==> config.mk <==
export PLATFORM = ihp-sg13g2
export DESIGN_NAME = ddr3_init_seq
export DESIGN_NICKNAME = d
export VERILOG_FILES = /design/src/rtl/ddr3_init_seq.sv
export SDC_FILE = /design/constraint.sdc
export NUM_CORES = 1
export LEC_CHECK = 0
export BUFFER_PORTS_ARGS = -buffer_cell sg13g2_buf_2
export CAP_MARGIN = 20
export CORE_ASPECT_RATIO = 0.6
export CORE_UTILIZATION = 25
export CTS_CLUSTER_SIZE = 7
export DETAILED_ROUTE_END_ITERATION = 12
export GPL_TIMING_DRIVEN = 0
export HOLD_SLACK_MARGIN = 0.15
export SETUP_SLACK_MARGIN = 0.5
export SLEW_MARGIN = 20
export SYNTH_ARGS = -nofsm -noshare
export SYNTH_HDL_FRONTEND = slang
export SYNTH_SLANG_ARGS = --single-unit
export TNS_END_PERCENT = 10
==> constraint.sdc <==
create_clock -name clock -period 3.38 [get_ports clock]
set_input_delay 0.676 -clock clock [delete_from_list [all_inputs] [get_ports clock]]
set_output_delay 0.676 -clock clock [all_outputs]
set_load 0.05 [all_outputs]
==> src/rtl/ddr3_init_seq.sv <==
// DDR3 power-up sequencer: RESET#/CKE bring-up, MR2/MR3/MR1/MR0 programming, ZQCL.
// All pin outputs are registered from the current state, so they lag the state by one cycle.
module ddr3_init_seq #(
    parameter int T_RESET  = 200,
    parameter int T_CKE    = 500,
    parameter int T_XPR    = 5,
    parameter int T_MRD    = 4,
    parameter int T_MOD    = 12,
    parameter int T_ZQINIT = 512,
    parameter int CNT_W    = 16
) (
    input  logic        clock,
    input  logic        reset,
    input  logic        start,
    input  logic [15:0] mr0,
    input  logic [15:0] mr1,
    input  logic [15:0] mr2,
    input  logic [15:0] mr3,
    output logic        ddr_rst_n,
    output logic        cke,
    output logic        cs_n,
    output logic        ras_n,
    output logic        cas_n,
    output logic        we_n,
    output logic [2:0]  ba,
    output logic [15:0] addr,
    output logic        busy,
    output logic        init_done
);

    typedef enum logic [3:0] {
        S_IDLE, S_RST, S_CKE, S_XPR, S_MRS, S_MRD, S_ZQ, S_ZQW, S_DONE
    } state_t;

    localparam logic [3:0] CMD_DES  = 4'b1111;
    localparam logic [3:0] CMD_NOP  = 4'b0111;
    localparam logic [3:0] CMD_MRS  = 4'b0000;
    localparam logic [3:0] CMD_ZQCL = 4'b0110;

    // Single-cycle issue states already account for one cycle of spacing,
    // hence the -2 loads for the waits that follow an issue.
    localparam logic [CNT_W-1:0] LD_RST = CNT_W'(T_RESET - 1);
    localparam logic [CNT_W-1:0] LD_CKE = CNT_W'(T_CKE - 1);
    localparam logic [CNT_W-1:0] LD_XPR = CNT_W'(T_XPR - 1);
    localparam logic [CNT_W-1:0] LD_MRD = CNT_W'(T_MRD - 2);
    localparam logic [CNT_W-1:0] LD_MOD = CNT_W'(T_MOD - 2);
    localparam logic [CNT_W-1:0] LD_ZQ  = CNT_W'(T_ZQINIT - 2);

    if (T_RESET < 1 || T_CKE < 1 || T_XPR < 1 || T_MRD < 1 || T_MOD < 1 || T_ZQINIT < 1)
    begin : g_param_min
        $error("ddr3_init_seq: all T_* parameters must be >= 1");
    end
    if (T_RESET > 2**CNT_W || T_CKE > 2**CNT_W || T_XPR > 2**CNT_W ||
        T_MRD > 2**CNT_W || T_MOD > 2**CNT_W || T_ZQINIT > 2**CNT_W)
    begin : g_param_width
        $error("ddr3_init_seq: CNT_W too narrow for T_* parameters");
    end

    state_t           state, state_nx;
    logic [CNT_W-1:0] cnt, cnt_nx;
    logic [1:0]       seq, seq_nx;
    logic             cnt_zero;

    logic        rst_n_nx, cke_nx, busy_nx, done_nx;
    logic [3:0]  cmd_nx;
    logic [2:0]  ba_nx;
    logic [15:0] addr_nx;
    logic [2:0]  mr_ba;
    logic [15:0] mr_sel;

    assign cnt_zero = (cnt == '0);

    // Programming order MR2, MR3, MR1, MR0 keyed by the sequence pointer.
    always_comb begin
        mr_ba  = 3'd0;
        mr_sel = mr0;
        case (seq)
            2'd0: begin mr_ba = 3'd2; mr_sel = mr2; end
            2'd1: begin mr_ba = 3'd3; mr_sel = mr3; end
            2'd2: begin mr_ba = 3'd1; mr_sel = mr1; end
            default: begin mr_ba = 3'd0; mr_sel = mr0; end
        endcase
    end

    always_ff @(posedge clock) begin
        if (reset) begin
            state     <= S_IDLE;
            cnt       <= '0;
            seq       <= 2'd0;
            ddr_rst_n <= 1'b0;
            cke       <= 1'b0;
            {cs_n, ras_n, cas_n, we_n} <= CMD_DES;
            ba        <= 3'd0;
            addr      <= 16'd0;
            busy      <= 1'b0;
            init_done <= 1'b0;
        end else begin
            state     <= state_nx;
            cnt       <= cnt_nx;
            seq       <= seq_nx;
            ddr_rst_n <= rst_n_nx;
            cke       <= cke_nx;
            {cs_n, ras_n, cas_n, we_n} <= cmd_nx;
            ba        <= ba_nx;
            addr      <= addr_nx;
            busy      <= busy_nx;
            init_done <= done_nx;
        end
    end

    always_comb begin
        state_nx = state;
        cnt_nx   = cnt_zero ? '0 : cnt - CNT_W'(1);
        seq_nx   = seq;
        rst_n_nx = 1'b0;
        cke_nx   = 1'b0;
        cmd_nx   = CMD_DES;
        ba_nx    = 3'd0;
        addr_nx  = 16'd0;
        busy_nx  = 1'b0;
        done_nx  = 1'b0;

        case (state)
            S_IDLE: begin
                if (start) begin
                    state_nx = S_RST;
                    cnt_nx   = LD_RST;
                    seq_nx   = 2'd0;
                end
            end
            S_RST: begin
                busy_nx = 1'b1;
                if (cnt_zero) begin
                    state_nx = S_CKE;
                    cnt_nx   = LD_CKE;
                end
            end
            S_CKE: begin
                rst_n_nx = 1'b1;
                busy_nx  = 1'b1;
                if (cnt_zero) begin
                    state_nx = S_XPR;
                    cnt_nx   = LD_XPR;
                end
            end
            S_XPR: begin
                rst_n_nx = 1'b1;
                cke_nx   = 1'b1;
                cmd_nx   = CMD_NOP;
                busy_nx  = 1'b1;
                if (cnt_zero) state_nx = S_MRS;
            end
            S_MRS: begin
                rst_n_nx = 1'b1;
                cke_nx   = 1'b1;
                cmd_nx   = CMD_MRS;
                ba_nx    = mr_ba;
                addr_nx  = mr_sel;
                busy_nx  = 1'b1;
                seq_nx   = seq + 2'd1;
                if (seq == 2'd3) begin
                    if (T_MOD > 1) begin
                        state_nx = S_MRD;
                        cnt_nx   = LD_MOD;
                    end else begin
                        state_nx = S_ZQ;
                    end
                end else if (T_MRD > 1) begin
                    state_nx = S_MRD;
                    cnt_nx   = LD_MRD;
                end
            end
            S_MRD: begin
                rst_n_nx = 1'b1;
                cke_nx   = 1'b1;
                cmd_nx   = CMD_NOP;
                busy_nx  = 1'b1;
                // Pointer has wrapped to 0 only after MR0 went out.
                if (cnt_zero) state_nx = (seq == 2'd0) ? S_ZQ : S_MRS;
            end
            S_ZQ: begin
                rst_n_nx = 1'b1;
                cke_nx   = 1'b1;
                cmd_nx   = CMD_ZQCL;
                addr_nx  = 16'h0400;
                busy_nx  = 1'b1;
                if (T_ZQINIT > 1) begin
                    state_nx = S_ZQW;
                    cnt_nx   = LD_ZQ;
                end else begin
                    state_nx = S_DONE;
                end
            end
            S_ZQW: begin
                rst_n_nx = 1'b1;
                cke_nx   = 1'b1;
                cmd_nx   = CMD_NOP;
                busy_nx  = 1'b1;
                if (cnt_zero) state_nx = S_DONE;
            end
            S_DONE: begin
                rst_n_nx = 1'b1;
                cke_nx   = 1'b1;
                cmd_nx   = CMD_NOP;
                done_nx  = 1'b1;
            end
            default: begin
                state_nx = S_IDLE;
                cnt_nx   = '0;
                seq_nx   = 2'd0;
            end
        endcase
    end

endmodule
==> results.json, run 1 <==
{
  "status": "finished clean",
  "combPwrFrac": 0.222,
  "path_clk_slew_ns": 0.03,
  "place_ws_ns": 1.48,
  "cts_setup_buffers": 0,
  "final_common_cell": "buf_2",
  "grt_pass1_wl_mm": 14.8,
  "track_usage": 0.0463,
  "finalClockSkew_ns": 0.00146,
  "rr_endpoint": "state[1]",
  "cts_buffer_depth": 2,
  "end_kind": "flop",
  "syn_area_um2": 4490,
  "cts_buffers": 9,
  "reg2reg_depth": 7,
  "first_iter_violations": 61,
  "fin_tns_setup_ns": 0,
  "pwr-share-clk": 0.212,
  "tapCellCount": 0,
  "crit_fanout": 8,
  "drive_above_1_share": 0.299,
  "start_util": 0.255,
  "synth_area_per_cell_um2": 20.0,
  "cts-resized-gates": 0,
  "cts_tree": "built",
  "port_buffers": 92,
  "report.final.slew_viol_count": 0,
  "wl_metal4_um": 104,
  "fin_ws_ns": 1.67,
  "drv_fanout": 0,
  "critPathKind": "primary input to flop",
  "syn_to_final_growth_pct": 32.8,
  "synth_warnings": 1,
  "synth_cell_types": 31,
  "switchingPower_mw": 0.344,
  "post-dp-hpwl_mm": 8.24,
  "min_period_over_period": 0.505,
  "die-area_um2": 28900,
  "grt_start_max_net_pins": 9,
  "holdCritPathClass": "flop to flop",
  "rows": 27,
  "vias_per_cell": 5.23,
  "p_per_area_nw_per_um2": 260,
  "arrival_ns": 1.75,
  "wl_per_cell_um": 25.4,
  "ant_nets": 0,
  "syn_inst": 225,
  "layout_common_cells": "95 x buf_2, 47 x dfrbpq_1, 47 x tiehi",
  "crit_required_ns": 3.42,
  "core_area_um2": 17600,
  "seq_area_um2": 2300,
  "cts_sinks": 47,
  "drt_pre_antenna_iters": 4,
  "antenna_found_initial": 0,
  "seqPwrFrac": 0.565,
  "fmax_mhz": 586,
  "highest_layer": "Metal5",
  "slew_headroom": 0.839,
  "synth_seq_area_share": 0.513,
  "ctsHtreeMaxLevel": 3,
  "p_int_mw": 1.21,
  "swShare": 0.222,
  "metal2_length_mm": 5.04,
  "fin_nets": 453,
  "r2r-start": "cnt[0]",
  "die_x_um": 208,
  "p_leak_nw": 756,
  "grt_pass1_vias": 2153,
  "routed_wl_mm": 9.77,
  "report.final.hold_viol_count": 0,
  "setup_viol": 0,
  "finalCriticalPeriod_ns": 1.71,
  "io_pins": 94,
  "max_cap_violations": 0,
  "rrSetupSlack_ns": 1.79,
  "crit_start": "reset",
  "ir_drop_mv": 3.51,
  "holdBufCountCts": 0,
  "rsz0062_at_grt": "no",
  "synth_seq_cells": 47,
  "diodes": 0,
  "cp-endpoint": "addr[14]",
  "overflow": 0,
  "multiInputGateArea_um2": 1980,
  "fillers": 1144,
  "gp_congestion": 0.573,
  "cts_root_buf": "buf_8",
  "clk_latency_ns": 0.17,
  "die_y_um": 139,
  "worstSetupStartpointType": "primary input",
  "power_mw": 1.55,
  "via_count": 2014,
  "drc": 0,
  "metal3_wirelength_mm": 4.63,
  "tightest_slew_ns": 0.403
}
==> state kept, by name (all words and copies together), names as in the netlist <==
| name | count |
|---|---|
| cke | 1 |
| ddr_rst_n | 1 |
| state | 4 |
| init_done | 1 |
| ras_n | 1 |
| we_n | 1 |
| cnt | 16 |
| seq | 2 |
| ba | 2 |
| cs_n | 1 |
| busy | 1 |
| addr | 16 |
==> critical path, cell delays in order <==
cell,delay (ns)
buf_2,0.07
nor3_2,0.21
nand3_1,0.13
buf_1,0.10
buf_1,0.16
buf_1,0.15
buf_1,0.17
nor2b_1,0.08
==> metrics by stage <==
step / instances / hold WS (ns) / utilization / cell area (um2)
final: 385 / 0.298 / 0.339 / 5960
after global routing: 385 / 0.319 / 0.339 / 5960
after CTS: 385 / 0.300 / 0.339 / 5960
after detailed placement: 375 / 0.291 / 0.327 / 5740
after global placement: 363 / 0.278 / 0.322 / 5660
after floorplan: 271 / 0.266 / - / 4820
==> power by group through the flow <==
stage / registers (mW) / logic (mW) / clock network, mW
after global routing: 0.886 / 0.384 / 0.363
final: 0.878 / 0.345 / 0.330
after CTS: 0.879 / 0.344 / 0.342
after floorplan: 0.888 / 0.250 / 0
after detailed placement: 0.885 / 0.342 / 0
after global placement: 0.884 / 0.329 / 0
==> cells by family (layout without fill, tap and decap cells) <==
group / Yosys count / in the layout / share of synthesized area
buffers and inverters: 21 / 135 / 0.0420
AO/OA/AOI/OAI: 35 / 35 / 0.0736
AND/OR/NAND/NOR: 91 / 91 / 0.189
other: 2 / 48 / 0.00323
XOR/XNOR: 11 / 11 / 0.0356
flip-flops: 47 / 47 / 0.513
multiplexers: 18 / 18 / 0.144
==> synth_stat cells <==
cell type,instances,share of area
or3_2,2,0.0065
xnor2_1,6,0.019
buf_1,10,0.016
inv_1,5,0.0061
nor2b_1,22,0.044
nor4_1,1,0.0024
tiehi,1,0.0016
dfrbpq_1,47,0.51
nor3_2,3,0.011
o21ai_1,23,0.046
a21o_1,2,0.0057
mux2_1,2,0.0081
mux4_1,16,0.14
nor3_1,11,0.022
buf_4,1,0.0032
a221oi_1,1,0.0032
tielo,1,0.0016
or2_1,5,0.010
nand4_1,3,0.0073
nand3_1,1,0.0020
buf_2,3,0.0061
or4_1,1,0.0032
nand2b_1,8,0.016
xor2_1,5,0.016
a21oi_1,9,0.018
nor4_2,2,0.0097
nand2_1,10,0.016
buf_8,2,0.011
nor2_1,18,0.029
or2_2,1,0.0024
and2_1,3,0.0061
==> per-layer routing <==
layer   vias up  track usage
Metal1     1115            -
Metal2      870        0.103
Metal3       27       0.0840
Metal4        2            0
Metal5        -            0
==> worst min-delay path by stage <==
stage	from	end	slack, ns	cells past startpoint
after floorplan	cnt[15]	cnt[15]	0.27	2
after global placement	cnt[15]	cnt[15]	0.28	2
after detailed placement	cnt[15]	cnt[15]	0.29	2
after CTS	cnt[15]	cnt[15]	0.30	2
after global routing	cnt[15]	cnt[15]	0.32	2
final	cnt[15]	cnt[15]	0.30	2
==> cell type report <==
class | count | share of cell area
plain buffers | 16 | 0.0271
clock buffers | 9 | 0.0356
clock inverters | 1 | 0.000913
inverters | 5 | 0.00456
multi-input cells | 155 | 0.333
flip-flops and latches | 47 | 0.386
tie cells | 48 | 0.0584
repair buffers | 104 | 0.155
(Power assumes the default switching activity.)
==> inputs of run 2 (changes only) <==
Settings changed: ABC_AREA set to 1.
Clock period 3.38 ns to 1.7 ns, I/O delays scaled along.
==> run 2 against run 1 <==
- synthesized cell count is 19% higher
- clock-buffer cell count grew 6
- flip-flop and latch count did not move
- setup slack lost 1.5 ns
- largest cell class unchanged
- highest routed layer is now Metal4
==> results.json, run 2 <==
{
  "syn_inst": 268,
  "synth-main-ff-cell": "dfrbpq_1",
  "ys_top_cells_by_count": "47 x dfrbpq_1, 35 x inv_1, 32 x a21oi_1",
  "die_y_um": 136,
  "synth_seq_area_share": 0.544,
  "end_kind": "flop",
  "seq_area_um2": 2310,
  "worstSetupStartpointType": "flop",
  "report.final.slew_viol_count": 0,
  "routed_wl_mm": 10.9,
  "syn_area_um2": 4230,
  "layout_common_cells": "99 x buf_2, 47 x tiehi, 45 x dfrbpq_1",
  "synth_area_leaders": "dfrbpq_1 54%, a22oi_1 8.0%, a21oi_1 6.9%, nor2_1 5.3%, inv_1 4.5%",
  "drt_pre_antenna_iters": 4,
  "power_mw": 4.44,
  "whs_ns": 0.307,
  "tapCellCount": 0,
  "metal3_wirelength_mm": 5.37,
  "p_leak_nw": 683,
  "antenna_found_initial": 0,
  "ant_nets": 0,
  "vias_per_cell": 5.16,
  "setup_viol": 0,
  "status": "finished clean",
  "critPathKind": "flop to flop",
  "wl_metal4_um": 80,
  "path_clk_slew_ns": 0.03,
  "synth_cell_types": 28,
  "synth.area.mux_share": 0,
  "largestRegisters": "addr (16), cnt (16), state (4)",
  "synthSimpleGateAreaFrac": 0.193,
  "overflow": 0,
  "gr-usage-metal2": 0.118,
  "slew_headroom": 0.858,
  "use_metal4": 0.00154,
  "synthMostInstantiatedCell": "dfrbpq_1",
  "rsz0062_at_grt": "yes",
  "die_x_um": 203,
  "p_per_area_nw_per_um2": 746,
  "final_common_cell": "buf_2",
  "grtUsagemetal3": 0.0988,
  "via_count": 2331,
  "first_iter_violations": 84,
  "crit_fanout": 3,
  "grt_pass1_vias": 2532,
  "synth_compound_area_frac": 0.172,
  "fin_nets": 514,
  "grt_start_max_net_pins": 9,
  "ir_drop_mv": 9.18,
  "tightest_slew_ns": 0.355,
  "track_usage": 0.0541,
  "syn_to_final_growth_pct": 40.6,
  "synth_area_per_cell_um2": 15.8,
  "fmax_mhz": 665,
  "grt_pass1_wl_mm": 16.7,
  "metal2_length_mm": 5.45,
  "cts_buffer_depth": 2,
  "max_cap_violations": 0,
  "finalCriticalPeriod_ns": 1.50,
  "min_period_over_period": 0.884,
  "drv_fanout": 0,
  "gp_congestion": 0.602,
  "yosysTopAreaCell": "dfrbpq_1",
  "holdBufCountCts": 0,
  "cts_tree": "built",
  "hold_depth": 2,
  "crit_required_ns": 1.74,
  "drc": 0,
  "finalClockSkew_ns": 0.00414,
  "port_buffers": 92,
  "post-dp-hpwl_mm": 8.55,
  "fillers": 1088,
  "holdCritPathClass": "flop to flop",
  "cts_root_buf": "buf_8",
  "clk_latency_ns": 0.17,
  "synth_warnings": 1,
  "holdPathEnd": "cnt[12]",
  "diodes": 0,
  "report.final.hold_viol_count": 0,
  "die-area_um2": 27600,
  "synth_top_cell_area_share": 0.544,
  "drive_above_1_share": 0.294,
  "ctsHtreeMaxLevel": 3,
  "reg2reg_depth": 14,
  "wl_per_cell_um": 24.1,
  "rr_endpoint": "cnt[6]",
  "synth-xor-area-share": 0.0240,
  "cts_buffers": 9,
  "min-delay-start": "cnt[12]",
  "arrival_ns": 1.55,
  "synth_seq_cells": 47,
  "rows": 26,
  "io_pins": 94,
  "start_util": 0.257,
  "synth_comb_area_leader": "simple AND/OR/NAND/NOR gates",
  "r2r-start": "cnt[0]",
  "busiest_layer": "Metal2",
  "rrSetupSlack_ns": 0.20,
  "core_area_um2": 16500,
  "cts_sinks": 47,
  "multiInputGateArea_um2": 1660
}
run 2: how the worst max path moves through the flow:
stage | start | to | slack (ns) | depth (start not counted)
2_1_floorplan | cnt[0] | state[0] | 0.19 | 11
3_3_place_gp | cnt[0] | cnt[4] | -0.18 | 8
3_5_place_dp | cnt[0] | cnt[1] | -0.23 | 8
4_1_cts | cnt[1] | cnt[1] | 0.25 | 11
5_1_grt | cnt[0] | cnt[7] | 0.12 | 12
6_report | cnt[0] | cnt[6] | 0.20 | 14
run 2: per-stage QoR:
stage | area, um2 | std cells | util | setup slack, ns | setup TNS [ns]
4_1_cts | 5920 | 450 | 0.360 | 0.247 | 0
3_3_place_gp | 5400 | 406 | 0.328 | -0.175 | -2.12
3_5_place_dp | 5470 | 415 | 0.332 | -0.233 | -2.84
6_report | 5950 | 452 | 0.361 | 0.197 | 0
5_1_grt | 5950 | 452 | 0.361 | 0.121 | 0
2_1_floorplan | 4570 | 314 | - | 0.189 | 0
run 2: cell families after synthesis:
group                     after synthesis
DFF                                    47
other                                   2
and+or+nand+nor                        94
xor gates and xnor gates                7
buffers and inverters                  45
AOI/OAI and AO/OA                      73
run 2: area by class of cell:
class                           count  share of cell area
Buffer                              9              0.0116
Clock buffer                       15              0.0430
Clock inverter                      1            0.000915
Inverter                           36              0.0342
Multi-Input combinational cell    174               0.279
Sequential cell                    47               0.388
Tie cell                           48              0.0586
Timing Repair Buffer              122               0.185
run 2: where the power goes:
group | internal [mW] | switching (mW) | total [mW]
clock network | 0.431 | 0.286 | 0.717
registers | 1.87 | 0.0991 | 1.97
logic | 0.700 | 1.05 | 1.75
total | 3.00 | 1.44 | 4.44
run 2: metal layers:
layer	vias up	part of all wire
Metal1	1265	-
Metal2	1046	0.50
Metal3	20	0.49
Metal4	0	0.0073
Metal5	-	0
run 2: repair_timing:
item	in CTS	in global routing
resized for setup	12	4
pin swaps	9	10
setup endpoints to repair	42	43
setup buffers	19	2
gates cloned	0	0
run 2: worst max-delay path, cell delays in order (launching register included):
cell and delay [ns]:
dfrbpq_2 0.18, nor2_2 0.07, nand4_1 0.11, buf_2 0.11
nor3_2 0.11, buf_1 0.11, buf_2 0.08, buf_2 0.07
buf_1 0.06, buf_1 0.07, buf_1 0.07, buf_2 0.08
nand2b_1 0.07, nand3_1 0.09, a21oi_1 0.08
==> inputs of run 3 (changes only) <==
Clock period 1.7 ns to 1.95 ns, I/O delays scaled along.
==> run 3 against run 2 <==
- register-to-register slack improved by 0.16 ns
- hold slack got worse by 0.0032 ns
- critical path type unchanged
- sequential share of layout area is 0.054 points higher
- via count grew 3.0%
- total power down 14%
==> results.json, run 3 (synthesis results as in run 2) <==
{
  "ant_nets": 0,
  "largestRegisters": "addr (16), cnt (16), state (4)",
  "drc": 0,
  "syn_to_final_growth_pct": 40.5,
  "cts_buffers": 9,
  "post-dp-hpwl_mm": 8.32,
  "rows": 26,
  "grt_pass1_vias": 2446,
  "status": "finished clean",
  "fin_tns_setup_ns": 0,
  "track_usage": 0.0503,
  "crit_required_ns": 2.00,
  "min_period_over_period": 0.817,
  "path_clk_slew_ns": 0.03,
  "layout_common_cells": "97 x buf_2, 47 x tiehi, 44 x dfrbpq_1",
  "tightest_slew_ns": 0.318,
  "arrival_ns": 1.64,
  "worstSetupStartpointType": "flop",
  "cts_sinks": 47,
  "multiInputGateArea_um2": 1670,
  "dp_cells": 415,
  "overflow": 0,
  "critPathKind": "flop to flop",
  "fillers": 1088,
  "die_x_um": 203,
  "placed_cell_area_um2": 5460,
  "drive_above_1_share": 0.291,
  "start_util": 0.257,
  "grt_pass1_wl_mm": 15.7,
  "cts_tree": "built",
  "first_iter_violations": 103,
  "fin_nets": 521,
  "p_leak_nw": 682,
  "max_cap_violations": 0,
  "die_y_um": 136,
  "layout.cells.non_filler": 453,
  "vias_per_cell": 5.30,
  "finish.instance_area_um2": 5950,
  "routed_wl_mm": 10.5,
  "setup_viol": 0,
  "wl_per_cell_um": 23.1,
  "tapCellCount": 0,
  "ctsHtreeMaxLevel": 3,
  "fmax_mhz": 628,
  "drt_pre_antenna_iters": 4,
  "ir_drop_mv": 7.28,
  "crit_fanout": 3,
  "end_kind": "flop",
  "final_common_cell": "buf_2",
  "core_area_um2": 16500,
  "cts_root_buf": "buf_8",
  "rsz0062_at_grt": "yes",
  "antenna_found_initial": 0,
  "seq_area_um2": 2310,
  "die-area_um2": 27600,
  "slew_headroom": 0.873,
  "port_buffers": 92,
  "diodes": 0,
  "p_per_area_nw_per_um2": 638,
  "finalCriticalPeriod_ns": 1.59,
  "io_pins": 94,
  "finalClockSkew_ns": 0.00274,
  "via_count": 2400,
  "report.final.hold_viol_count": 0,
  "clk_latency_ns": 0.17,
  "cts_buffer_depth": 2,
  "grt_start_max_net_pins": 9,
  "drv_fanout": 0,
  "holdCritPathClass": "flop to flop",
  "gp_congestion": 0.597,
  "holdBufCountCts": 0,
  "report.final.slew_viol_count": 0
}
run 3: worst paths after layout:
path	startpoint	endpoint	slack, ns	cells after the start
worst max-delay path	cnt[0]	cnt[6]	0.36	18
worst min-delay path	cnt[13]	cnt[13]	0.30	2
worst min register to register	cnt[13]	cnt[13]	0.30	2
worst max register to register	cnt[0]	cnt[6]	0.36	18
run 3: metrics by stage:
stage / total power, mW / hold WS (ns) / setup slack (ns) / utilization
2_1_floorplan: 2.64 / 0.272 / 0.431 / -
5_1_grt: 4.03 / 0.327 / 0.249 / 0.361
3_3_place_gp: 2.94 / 0.291 / 0.0430 / 0.328
3_5_place_dp: 2.99 / 0.300 / 0.0289 / 0.332
4_1_cts: 3.77 / 0.308 / 0.434 / 0.358
6_report: 3.80 / 0.303 / 0.357 / 0.361
run 3: repair_timing:
action / in CTS / in global routing
pin swaps: 9 / 6
setup buffers: 24 / 4
gates resized for setup: 9 / 6
endpoints found under the hold margin: 0 / 0
setup endpoints to repair: 32 / 31
run 3: layout make-up:
cell class,count,area share
buffer,9,0.0116
clock buffer,9,0.0357
clock inverter,1,0.000915
inverter,36,0.0348
multi-input combinational,174,0.280
sequential,47,0.388
tie,48,0.0586
timing repair buffer,129,0.190
run 3: power breakdown:
part	internal, mW	switching, mW	total [mW]
sequential	1.63	0.0903	1.72
combinational	0.611	0.894	1.51
clock	0.340	0.228	0.569
run 3: per-layer routing:
metal	routed length, um	vias up	track usage	part of all wire
Metal5	0	-	0	0
Metal3	4960	51	0.0874	0.47
Metal4	257	0	0	0.025
Metal1	-	1275	-	-
Metal2	5260	1074	0.118	0.50
run 3: worst max-delay path: stages, from the launching register on:
cell and delay, ns:
dfrbpq_2 0.18, nor2_2 0.08, nand4_1 0.13, buf_1 0.10
buf_1 0.07, buf_1 0.06, buf_1 0.06, buf_1 0.06
buf_1 0.07, buf_1 0.07, buf_1 0.06, buf_1 0.06
buf_1 0.06, buf_1 0.06, buf_2 0.09, o21ai_1 0.09
nand2b_1 0.07, nand3_1 0.04, a21oi_1 0.06
